===== config.mk =====
export PLATFORM = asap7
export DESIGN_NAME = gray_rx
export DESIGN_NICKNAME = d
export VERILOG_FILES = /design/src/rtl/gray_pkg.sv /design/src/rtl/gray_rx.sv
export SDC_FILE = /design/constraint.sdc
export NUM_CORES = 1
export LEC_CHECK = 0
export BUFFER_PORTS_ARGS = -buffer_cell BUFx2_ASAP7_75t_R
export CORE_MARGIN = 1
export CORE_UTILIZATION = 60
export CORNER = BC
export DETAILED_ROUTE_END_ITERATION = 10
export GPL_TIMING_DRIVEN = 0
export PLACE_DENSITY = 0.85
export SLEW_MARGIN = 20
export SYNTH_ARGS = -nofsm -noshare
export SYNTH_HDL_FRONTEND = slang
export SYNTH_SLANG_ARGS = --single-unit

===== constraint.sdc =====
# times in ps, capacitances in fF
create_clock -name clk -period 430 [get_ports clk]
set_input_delay 21.5 -clock clk [delete_from_list [all_inputs] [get_ports clk]]
set_output_delay 21.5 -clock clk [all_outputs]
set_load 5 [all_outputs]

===== src/rtl/gray_pkg.sv =====
// Shared Gray-code link definitions: receiver state encoding and the
// Gray/binary conversion helpers used by both ends of the link.
package gray_pkg;

  localparam int unsigned MAX_W = 32;

  typedef enum logic [1:0] {
    IDLE = 2'd0,
    ACQ  = 2'd1,
    LOCK = 2'd2
  } rx_state_e;

  // Prefix-XOR decode; zero-extended narrower words decode correctly.
  function automatic logic [MAX_W-1:0] gray2bin(input logic [MAX_W-1:0] g);
    logic [MAX_W-1:0] b;
    b = g;
    b = b ^ (b >> 1);
    b = b ^ (b >> 2);
    b = b ^ (b >> 4);
    b = b ^ (b >> 8);
    b = b ^ (b >> 16);
    return b;
  endfunction

  function automatic logic [MAX_W-1:0] bin2gray(input logic [MAX_W-1:0] b);
    return b ^ (b >> 1);
  endfunction

endpackage


===== src/rtl/gray_rx.sv =====
// Gray-code link receiver: decodes each accepted sample, tracks lock on
// single-step motion and counts illegal steps (saturating).
module gray_rx
  import gray_pkg::*;
#(
  parameter int unsigned WIDTH = 4
) (
  input  logic             clk,
  input  logic             reset,
  input  logic [WIDTH-1:0] gray_in,
  input  logic             valid_in,
  output logic [WIDTH-1:0] bin_out,
  output logic             bin_valid,
  output logic             locked,
  output logic             dir,
  output logic             step_err,
  output logic [7:0]       err_cnt
);

  rx_state_e        state_q, state_d;
  logic [WIDTH-1:0] ref_q, ref_d;
  logic [WIDTH-1:0] bin_q, bin_d;
  logic             bin_valid_q, bin_valid_d;
  logic             locked_q, locked_d;
  logic             dir_q, dir_d;
  logic             step_err_q, step_err_d;
  logic [7:0]       err_cnt_q, err_cnt_d;

  logic [MAX_W-1:0] gray_ext_s;
  logic [MAX_W-1:0] bin_ext_s;
  logic [WIDTH-1:0] bin_new_s;
  logic [WIDTH-1:0] delta_s;
  logic             step_up_s;
  logic             step_dn_s;
  logic             step_hold_s;

  assign gray_ext_s  = MAX_W'(gray_in);
  assign bin_ext_s   = gray2bin(gray_ext_s);
  assign bin_new_s   = bin_ext_s[WIDTH-1:0];
  // Modular difference: wrap-around steps look like ordinary +1 / -1.
  assign delta_s     = bin_new_s - ref_q;
  assign step_up_s   = (delta_s == WIDTH'(1));
  assign step_dn_s   = (delta_s == {WIDTH{1'b1}});
  assign step_hold_s = (delta_s == {WIDTH{1'b0}});

  always_comb begin
    state_d     = state_q;
    ref_d       = ref_q;
    bin_d       = bin_q;
    bin_valid_d = 1'b0;
    dir_d       = dir_q;
    step_err_d  = 1'b0;
    err_cnt_d   = err_cnt_q;
    if (valid_in) begin
      ref_d       = bin_new_s;
      bin_d       = bin_new_s;
      bin_valid_d = 1'b1;
      case (state_q)
        IDLE: state_d = ACQ;
        ACQ: begin
          if (step_up_s || step_dn_s) begin
            dir_d   = step_up_s;
            state_d = LOCK;
          end else begin
            state_d = ACQ;
          end
        end
        LOCK: begin
          if (step_up_s || step_dn_s) begin
            dir_d = step_up_s;
          end else if (step_hold_s) begin
            state_d = LOCK;
          end else begin
            step_err_d = 1'b1;
            state_d    = ACQ;
            if (err_cnt_q != 8'hFF) begin
              err_cnt_d = err_cnt_q + 8'd1;
            end else begin
              err_cnt_d = err_cnt_q;
            end
          end
        end
        default: state_d = IDLE;
      endcase
    end else begin
      state_d = state_q;
    end
    locked_d = (state_d == LOCK);
  end

  always_ff @(posedge clk) begin
    if (reset) begin
      state_q     <= IDLE;
      ref_q       <= {WIDTH{1'b0}};
      bin_q       <= {WIDTH{1'b0}};
      bin_valid_q <= 1'b0;
      locked_q    <= 1'b0;
      dir_q       <= 1'b1;
      step_err_q  <= 1'b0;
      err_cnt_q   <= 8'd0;
    end else begin
      state_q     <= state_d;
      ref_q       <= ref_d;
      bin_q       <= bin_d;
      bin_valid_q <= bin_valid_d;
      locked_q    <= locked_d;
      dir_q       <= dir_d;
      step_err_q  <= step_err_d;
      err_cnt_q   <= err_cnt_d;
    end
  end

  assign bin_out   = bin_q;
  assign bin_valid = bin_valid_q;
  assign locked    = locked_q;
  assign dir       = dir_q;
  assign step_err  = step_err_q;
  assign err_cnt   = err_cnt_q;

endmodule


==> results of run 1 <==
==> registers in the layout (all words and copies together) (netlist names) <==
signal,flops
step_err,1
dir,1
err_cnt,8
bin_valid,1
state_q,2
bin_out,4
locked,1
==> per-layer routing <==
metal | part of all wire | wire (µm) | vias up
M7 | 0 | 0 | -
M6 | 0 | 0 | 0
M5 | 0.033 | 11 | 0
M4 | 0.096 | 32 | 19
M3 | 0.55 | 184 | 92
M2 | 0.32 | 105 | 745
M1 | - | - | 568
==> worst min-delay path by stage <==
stage,slack (ps),from,cells past startpoint,to
after detailed placement,43,reset,2,dir$_SDFFE_PP1P_
after floorplan,26,reset,1,dir$_SDFFE_PP1P_
final,5,reset,2,dir$_SDFFE_PP1P_
after global placement,43,reset,2,dir$_SDFFE_PP1P_
after CTS,6,reset,2,dir$_SDFFE_PP1P_
after global routing,6,reset,2,dir$_SDFFE_PP1P_
==> per-stage QoR <==
stage / hold WS [ps] / util
floorplan: 25.97 / -
global placement: 43.22 / 0.7245
detailed placement: 43.31 / 0.7245
CTS: 6.036 / 0.7317
global route: 5.527 / 0.7317
finish: 5.438 / 0.7317
==> power by group <==
part           switching (µW)  internal, µW  total, µW
sequential               2.61          65.4       68.0
combinational            40.7          33.1       73.8
clock                    19.7          9.57       29.2
total                    63.0           108        171
==> cells by family after synthesis <==
logic type	count (synthesis)
AO/OA/AOI/OAI	37
XOR/XNOR	12
buffers and inverters	31
adder cells (fa/ha/maj)	1
flip-flops	18
AND/OR/NAND/NOR	51
==> area by class of cell <==
type,instances,area [µm²],area share
Buffer,4,0.3791,0.01708
Clock buffer,3,0.2187,0.009855
Inverter,27,1.181,0.05322
Multi-Input combinational cell,101,12.47,0.5618
Sequential cell,18,5.249,0.2365
Tap cell,40,1.166,0.05256
Timing Repair Buffer,21,1.531,0.06899
==> cells in the final DEF, fill, tap and decap left out <==
cell,synthesis,layout
OA211x2,5,5
AND3x1,8,8
AO21x1,4,4
OA31x2,4,4
DFFHQNx1,18,18
XNOR2x1,1,1
AND5x1,1,1
AO221x1,1,1
XNOR2x2,7,7
AND4x1,2,2
FAx1,1,1
NOR2x1,6,6
OR3x1,8,8
BUFx2,2,26
OR5x1,4,4
AO32x1,3,3
AOI211x1,1,1
AND2x2,5,5
AO31x2,7,7
NAND2x2,1,1
AO211x2,1,1
OR2x2,3,3
OAI21x1,3,3
INVx1,27,27
AO21x2,1,1
NAND2x1,9,9
BUFx3,1,1
NOR3x1,1,1
XOR2x2,4,4
AND3x2,1,1
OA21x2,7,7
BUFx6f,1,1
OR4x1,2,2
==> summary.md, run 1 <==
| Metric | Value |
|---|---|
| Gr busiest metal | M3 |
| Worst path most repeated cell | XNOR2x2 |
| Worst setup EP type | register |
| Crit-path max cell delay | 65 ps |
| WP buf/inv | 1 |
| Post-synth top cells | INVx1 (27), DFFHQNx1 (18), NAND2x1 (9), AND3x1 (8), OR3x1 (8) |
| Vias in the first global route | 1380 |
| Reg-to-reg startpoint | bin_out[1]$_SDFFE_PP0P_ |
| R2R cell count | 7 |
| Post-synthesis compound-gate area fraction | 0.2859 |
| Cell Rows | 20 |
| Largest net degree at the start of global routing | 11 |
| Critical-path cell list | BUFx2 -> XNOR2x1 -> XNOR2x2 -> XNOR2x2 -> NOR2x1 -> FAx1 -> AND2x2 -> NAND2x2 -> OA31x2 -> AND5x1 -> AO21x2 |
| Placed insts | 211 |
| Global routing M3 resource utilization | 0.1677 |
| Final setup margin | 131.6 ps |
| Core Area | 30.33 µm² |
| Setup_tns | 0 ps |
| Vias | 1424 |
| Largest family of logic cells by synthesized area | compound AO/OA/AOI/OAI gates |
| Worst VDD drop | 3.551 mV |
| Status | complete, no violations |
| RSZ-0062 raised after global routing | false |
| Worst Setup EP | err_cnt[1]$_SDFFE_PP0P_ |
| Most used DFF post-synth | DFFHQNx1 |
| Final setup fails | 0 |
| CTS tree | done |
| Critical path required time | 456 ps |
| Post-DR wirelength/cell | 1.551 µm |
| Overflow left after global routing | 0 |
| Top-count cell post-synth | INVx1 |
| Place WS | 90.74 ps |
| Iter 0 DRT Violations | 33 |
| Global Route M2 Usage | 0.1415 |
| Synth cell types | 33 |
| First drt pass iteration count | 2 |
| Ant. Diodes | 0 |
| Mapped Area | 19.28 µm² |
| Final Critical Period | 298.4 ps |
| Top achievable clock speed | 3352 MHz |
| First-pass GRT wire length | 571 µm |
| Final Net Count | 184 |
| CP Depth | 11 |
| Layout fillers | 161 |
| Vias per cell | 6.654 |
| Fin cells | 214 |
| Clock Root Buffer | BUFx2 |
| GP Congestion | 0.4924 |
| R2R Path End | err_cnt[1]$_SDFFE_PP0P_ |
| Register area share after synthesis | 0.2723 |
| Tightest Hold Check Type | in2reg |
| Post-DRT Antenna Nets | 0 |
| DP Area | 21.97 µm² |
| XOR/XNOR Fraction of Synth Area | 0.1006 |
| Die width | 7.667 µm |
| Final Instance Area | 22.19 µm² |
| Clock transition at path regs | 22 ps |
| Cell count after synthesis | 150 |
| Crit path DAT | 325 ps |
| Power Total | 171.0 µW |
| Initial Util | 0.6356 |
| Worst-skew pair later-pin latency | 33 ps |
| Worst setup path category | in2reg |
| Port Buffers | 21 |
| Power density over cell area | 7707 nW/µm² |
| Simple-gate portion of the synthesized area | 0.2496 |
| Cts hold-fix bufs | 0 |
| Setup Skew | 2.575 ps |
| Critical Path Start | gray_in[3] |
| Ratio of cells with drive above 1 in the final layout | 0.4253 |
| Detailed Place HPWL | 275.2 µm |
| Final number of hold-violating endpoints | 0 |
| CTS Buf Count | 3 |
| Critical path startpoint category | input port |
| Synth area leaders | DFFHQNx1 (27%), AO31x2 (8.5%), INVx1 (6.1%) |
| Die Y | 7.667 µm |
| DIE AREA | 58.78 µm² |
| Slowest-stage cell, CP | FAx1 |
| Mean Syn Cell Area | 0.1285 µm² |
| M4 Resource Use GR | 0.02332 |
| Crit-path leading delay family | XOR/XNOR gates |
| Yosys warnings | 1 |
| Tcrit/Tclk final | 0.6939 |
| MaxCap Viol Count | 0 |
| CTS max path bufs | 2 |
| FFs w/ async S/R, synth | 0 |
| Syn-to-layout area delta | 15.13% |
| FF-to-FF setup slack | 157 ps |
| GRT Util Overall | 0.07420 |
| Number of cells upsized or downsized after cts | 0 |
| Postcts setup bufs | 0 |
| Max-slew violations | 0 |
| Syn Nets | 158 |
| Synth Register Bits | 18 |
| Io pins | 23 |
| Pleak | 0.01345 µW |
| Max Fanout on Critical Path | 8 |
| Adder-cell share of the synthesized area | 0.01059 |
| Residual DRC | 0 |
| Worst slew pin tran | 77.53 ps |
| Sink Count | 18 |
| Slew margin rel. | 0.7577 |
| WL final | 332 µm |
| H-tree levels | 1 |
| Top cell type's share of synthesized area | 0.2723 |
| Synth area leader | DFFHQNx1 |
Power figures use the tool's default switching activity.
==> inputs of run 2 (changes only) <==
- CORE_UTILIZATION: 60 -> 51
- PLACE_DENSITY: 0.85 -> 0.77
- clock period: 430 -> 250 ps (I/O delays scaled with it)
==> summary.md, run 2 (same netlist as run 1, synthesis figures left out) <==
| Metric | Value |
|---|---|
| DIE AREA | 66.37 µm² (+13%) |
| Worst VDD drop | 3.745 mV (+5.5%) |
| Post-DRT Antenna Nets | 0 (unchanged) |
| Tcrit/Tclk final | 1.004 |
| Worst setup path category | in2reg |
| Initial Util | 0.5318 (-0.1038) |
| Max Fanout on Critical Path | 4 (-4) |
| M2 wire length | 132 µm (+26%) |
| Crit path DAT | 276 ps (-48 ps) |
| Placed insts | 215 (+1.9%) |
| Clock Root Buffer | BUFx2 |
| Ratio of cells with drive above 1 in the final layout | 0.4815 (+0.05619) |
| Final Critical Period | 251.1 ps |
| Max FFs per register | 8 (unchanged) |
| Clk network pwr share | 0.156 (-0.015) |
| H-tree levels | 1 (unchanged) |
| Worst-skew pair later-pin latency | 33 ps (about the same) |
| Final Instance Area | 24.20 µm² (+9.1%) |
| Final setup margin | -1.078 ps (-132.7 ps) |
| WL final | 354 µm (+6.6%) |
| Combinational group share of total power | 0.478 (+0.046) |
| Failing checks | setup timing |
| FF+latch area | 5.263 µm² (+0.28%) |
| Net Sw Frac | 0.3558 (-0.01253) |
| Critical path startpoint category | input port |
| Clock transition at path regs | 22 ps (about the same) |
| First drt pass iteration count | 2 (unchanged) |
| Overflow left after global routing | 0 (unchanged) |
| Setup_tns | -1.508 ps (-1.508 ps) |
| P_sw | 113.3 µW (+80%) |
| Detailed Place HPWL | 269.9 µm (-1.9%) |
| Multi-input combinational cell area | 12.58 µm² (+0.94%) |
| Max-slew violations | 0 (unchanged) |
| Cell Rows | 22 (+10%) |
| Power Total | 318.5 µW (+86%) |
| Pleak | 0.01539 µW (+14%) |
| RSZ-0062 raised after global routing | true |
| CTS max path bufs | 2 (unchanged) |
| Syn-to-layout area delta | 25.57% |
| Final setup fails | 4 (+4) |
| Residual DRC | 0 (unchanged) |
| Power density over cell area | 13160 nW/µm² (+71%) |
| Final number of hold-violating endpoints | 0 (unchanged) |
| Routed length on M3 | 186 µm (+1.1%) |
| GP Congestion | 0.4810 (-2.3%) |
| Post-DR wirelength/cell | 1.519 µm (-2.1%) |
| Status | finished, violations left |
| Final Net Count | 199 (+8.2%) |
| Fin cells | 233 (+8.9%) |
| Top achievable clock speed | 3983 MHz |
| Slew margin rel. | 0.8363 (+0.07861) |
| Iter 0 DRT Violations | 20 (-39%) |
| P_int | 205.2 µW (+90%) |
| First-pass GRT wire length | 594 µm (+4.0%) |
| Place WS | -77.67 ps (-168.4 ps) |
| Most frequent cells in the layout | INVx1 (27), BUFx2 (27), DFFHQNx1 (17) |
| Io pins | 23 (unchanged) |
| Vias | 1463 (+2.7%) |
| CTS Buf Count | 3 (unchanged) |
| Vias per cell | 6.279 (-5.6%) |
| Die width | 8.147 µm (+6.3%) |
| Seq pwr share | 0.366 (-0.031) |
| Critical path required time | 275 ps (-181 ps) |
| Worst slew pin tran | 52.37 ps (-25.16 ps) |
| Sink Count | 18 (unchanged) |
| Tightest Hold Check Type | in2reg |
| Port Buffers | 21 (unchanged) |
| Core Area | 36.25 µm² (+20%) |
| GRT Util Overall | 0.06921 (-0.004988) |
| Die Y | 8.147 µm (+6.3%) |
| MaxCap Viol Count | 0 (unchanged) |
| Worst setup EP type | register |
| Largest net degree at the start of global routing | 11 (unchanged) |
| Layout fillers | 203 (+26%) |
| DP Area | 22.09 µm² (+0.53%) |
| Vias in the first global route | 1377 (-0.22%) |
| WL M4 | 26 µm (-19%) |
| CTS tree | done |
| Ant. Diodes | 0 (unchanged) |
| Setup Skew | 2.196 ps (-0.3789 ps) |
==> run 2: cell types whose count changed in the layout (fill, tap and decap cells not counted), sizes merged <==
cell / before / now
BUF: 28 / 43
==> run 2: final cells by class <==
class | instances | share of cell area
Buffer | 4 | 0.01807
Clock buffer | 3 | 0.009036
Inverter | 27 | 0.04880
Multi-Input combinational cell | 101 | 0.5199
Sequential cell | 18 | 0.2175
Tap cell | 44 | 0.05301
Timing Repair Buffer | 36 | 0.1337
==> run 2: worst paths after layout <==
| check | from | end | slack, ps | cells past startpoint |
|---|---|---|---|---|
| min reg2reg | err_cnt[7]$_SDFFE_PP0P_ | err_cnt[7]$_SDFFE_PP0P_ | 48 | 2 |
| max | gray_in[3] | err_cnt[4]$_SDFFE_PP0P_ | -1 | 14 |
| max reg2reg | bin_out[0]$_SDFFE_PP0P_ | err_cnt[4]$_SDFFE_PP0P_ | 4 | 11 |
| min | valid_in | bin_valid$_SDFF_PP0_ | 5 | 2 |
==> run 2: power groups by stage <==
stage	Combinational, µW	Clock [µW]	Sequential [µW]
4_1_cts	145	49.8	117
3_5_place_dp	126	0	121
6_report	152	49.6	117
5_1_grt	158	53.3	117
2_1_floorplan	111	0	121
3_3_place_gp	125	0	121
==> run 2: routing by layer <==
layer,part of all wire,GRT usage,up-vias
M1,-,-,597
M2,0.37,0.1371,792
M3,0.53,0.1520,62
M4,0.073,0.02601,12
M5,0.023,0.01949,0
M6,0,0,0
M7,0,0,-
==> run 2: worst max-delay path, stage by stage <==
cell	delay (ps)
BUFx12f	10
XNOR2x1	17
XNOR2x2	28
XNOR2x2	24
NOR2x2	11
FAx1	19
XNOR2x2	26
XNOR2x2	29
AND2x4	16
NAND2x2	8
OA31x2	24
BUFx6f	15
AO31x2	15
AND3x1	18
==> run 2: timing repair <==
item,4_1_cts,5_1_grt
gates resized for setup,8,4
endpoints found under the setup margin,12,7
gates cloned,1,0
pin swaps,8,16
hold buffers,2,0
hold endpoints to repair,2,0
setup buffers,7,5
==> run 2: through the flow <==
stage / util / hold WS, ps
2_1_floorplan: - / 16.97
3_3_place_gp: 0.6094 / 34.62
3_5_place_dp: 0.6094 / 34.81
4_1_cts: 0.6468 / 5.066
5_1_grt: 0.6677 / 4.808
6_report: 0.6677 / 5.496
==> inputs of run 3 (changes only) <==
- CTS_CLUSTER_DIAMETER: unset -> 8
- MAX_ROUTING_LAYER: unset -> M5
==> summary.md, run 3 (same netlist as run 1, synthesis figures left out) <==
| Metric | Value |
|---|---|
| Status | complete, no violations |
| Detailed Place HPWL | 269.9 µm (unchanged) |
| Slew margin rel. | 0.8371 (about the same) |
| Worst setup path category | in2reg |
| Worst slew pin tran | 52.11 ps (-0.2595 ps) |
| WL final | 355 µm (+0.28%) |
| Tightest Hold Check Type | in2reg |
| Post-DR wirelength/cell | 1.524 µm (+0.28%) |
| Post-DRT Antenna Nets | 0 (unchanged) |
| Final Critical Period | 249.9 ps (-1.158 ps) |
| R2R cell count | 11 (unchanged) |
| RSZ-0062 raised after global routing | true |
| MaxCap Viol Count | 0 (unchanged) |
| Ratio of cells with drive above 1 in the final layout | 0.4815 (unchanged) |
| Overflow left after global routing | 0 (unchanged) |
| Setup_tns | 0 ps (+1.508 ps) |
| P_int | 207.2 µW (+0.99%) |
| DIE AREA | 66.37 µm² (unchanged) |
| Post-Route Utilization | 0.6693 (+0.001609) |
| H-tree levels | 1 (unchanged) |
| Max-slew violations | 0 (unchanged) |
| Final setup margin | 0.07966 ps (+1.158 ps) |
| Power density over cell area | 13240 nW/µm² (+0.61%) |
| Worst VDD drop | 3.753 mV (+0.21%) |
| Pleak | 0.01545 µW (+0.42%) |
| Most frequent cells in the layout | INVx1 (27), BUFx2 (27), DFFHQNx1 (17) |
| Vias | 1459 (-0.27%) |
| First drt pass iteration count | 2 (unchanged) |
| Residual DRC | 0 (unchanged) |
| Final Instance Area | 24.26 µm² (+0.24%) |
| Clk network pwr share | 0.154 (-0.002) |
| Clock Root Buffer | BUFx2 |
| Setup Skew | 2.226 ps (+0.03032 ps) |
| R2R Path End | err_cnt[4]$_SDFFE_PP0P_ |
| Vias in the first global route | 1382 (+0.36%) |
| Worst-skew pair later-pin latency | 33 ps (about the same) |
| Syn-to-layout area delta | 25.87% |
| Iter 0 DRT Violations | 9 (-55%) |
| Die width | 8.147 µm (unchanged) |
| Max Fanout on Critical Path | 4 (unchanged) |
| Cell Rows | 22 (unchanged) |
| P_sw | 114.0 µW (+0.61%) |
| Tcrit/Tclk final | 0.9997 (-0.004631) |
| First-pass GRT wire length | 592 µm (-0.34%) |
| Final setup fails | 0 (-4) |
| Largest net degree at the start of global routing | 11 (unchanged) |
| Vias per cell | 6.262 (-0.27%) |
| Hold Crit Start | valid_in |
| Initial Util | 0.5318 (unchanged) |
| Max FFs per register | 8 (unchanged) |
| Place WS | -77.73 ps (-0.06360 ps) |
| CTS tree | done |
| Hold Path Depth | 2 (unchanged) |
| Port Buffers | 21 (unchanged) |
| Fin Hold WS | 5.579 ps (+0.08340 ps) |
| Critical path startpoint category | input port |
| Die Y | 8.147 µm (unchanged) |
| GRT Util Overall | 0.08967 (+0.02045) |
| Final number of hold-violating endpoints | 0 (unchanged) |
| Seq pwr share | 0.363 (-0.003) |
| Min-Delay Endpoint | bin_valid$_SDFF_PP0_ |
| Final Net Count | 199 (unchanged) |
| Reg-to-reg startpoint | bin_out[0]$_SDFFE_PP0P_ |
| Io pins | 23 (unchanged) |
| Core Area | 36.25 µm² (unchanged) |
| Combinational group share of total power | 0.483 (+0.005) |
| Ant. Diodes | 0 (unchanged) |
| Crit path DAT | 275 ps (about the same) |
| CTS Buf Count | 3 (unchanged) |
| Top achievable clock speed | 4001 MHz (+0.46%) |
| FF-to-FF setup slack | 5 ps (about the same) |
| Critical path required time | 275 ps (about the same) |
| GP Congestion | 0.5212 (+8.4%) |
| Worst setup EP type | register |
| Net Sw Frac | 0.3549 (-0.0008570) |
| CTS max path bufs | 2 (unchanged) |
| DP Area | 22.09 µm² (unchanged) |
| Sink Count | 18 (unchanged) |
| Clock transition at path regs | 22 ps (about the same) |
[run 3: stage by stage]
step                total power [µW]  std cells
detailed placement             247.4        215
finish                         321.2        233
global placement               245.9        215
CTS                            314.4        228
floorplan                      231.7        150
global route                   330.2        233
[run 3: cell type report]
cell class,instances,area [µm²]
multi-input cells,101,12.58
repair buffers,36,3.295
flip-flops and latches,18,5.263
plain buffers,4,0.4374
clock buffers,3,0.2187
fillers,204,11.98
inverters,27,1.181
well taps,44,1.283
[run 3: repair_timing]
action | in CTS | in global routing
pin swaps | 7 | 16
hold endpoints to repair | 2 | 0
hold buffers | 2 | 0
gates cloned | 1 | 0
setup endpoints to repair | 12 | 9
gates resized for setup | 7 | 5
setup buffers | 7 | 5
[run 3: how the worst max path moves through the flow]
stage,from,end,slack [ps],cells after the start
after CTS,gray_in[2],err_cnt[4]$_SDFFE_PP0P_,0.1,14
after detailed placement,gray_in[3],err_cnt[1]$_SDFFE_PP0P_,-78,11
final,gray_in[3],err_cnt[4]$_SDFFE_PP0P_,0.08,14
after global placement,gray_in[3],err_cnt[1]$_SDFFE_PP0P_,-75,11
after floorplan,gray_in[2],err_cnt[1]$_SDFFE_PP0P_,-40,10
after global routing,gray_in[3],err_cnt[4]$_SDFFE_PP0P_,-5,14
[run 3: critical path: stages]
cell and delay, ps:
BUFx12f 10, XNOR2x1 17, XNOR2x2 28, XNOR2x2 24, NOR2x2 11, FAx1 19
XNOR2x2 26, XNOR2x2 29, AND2x4 16, NAND2x2 8, OA31x2 24, BUFx6f 15
AO31x2 15, AND3x1 18
[run 3: power groups by stage]
stage                     combinational, µW  clock (µW)  sequential [µW]
after floorplan                         111           0              121
after global placement                  125           0              121
after detailed placement                126           0              121
after CTS                               147        49.8              117
after global routing                    160        53.1              117
final                                   155        49.6              117
[run 3: routing by layer]
metal  global-route usage  vias to the layer above  routed length [µm]
M3                 0.1520                       66                 186
M7                      -                        -                   0
M4                0.01734                       12                  22
M6                      -                        0                   0
M5                0.01949                        0                   8
M1                      -                      597                   -
M2                 0.1427                      784                 137
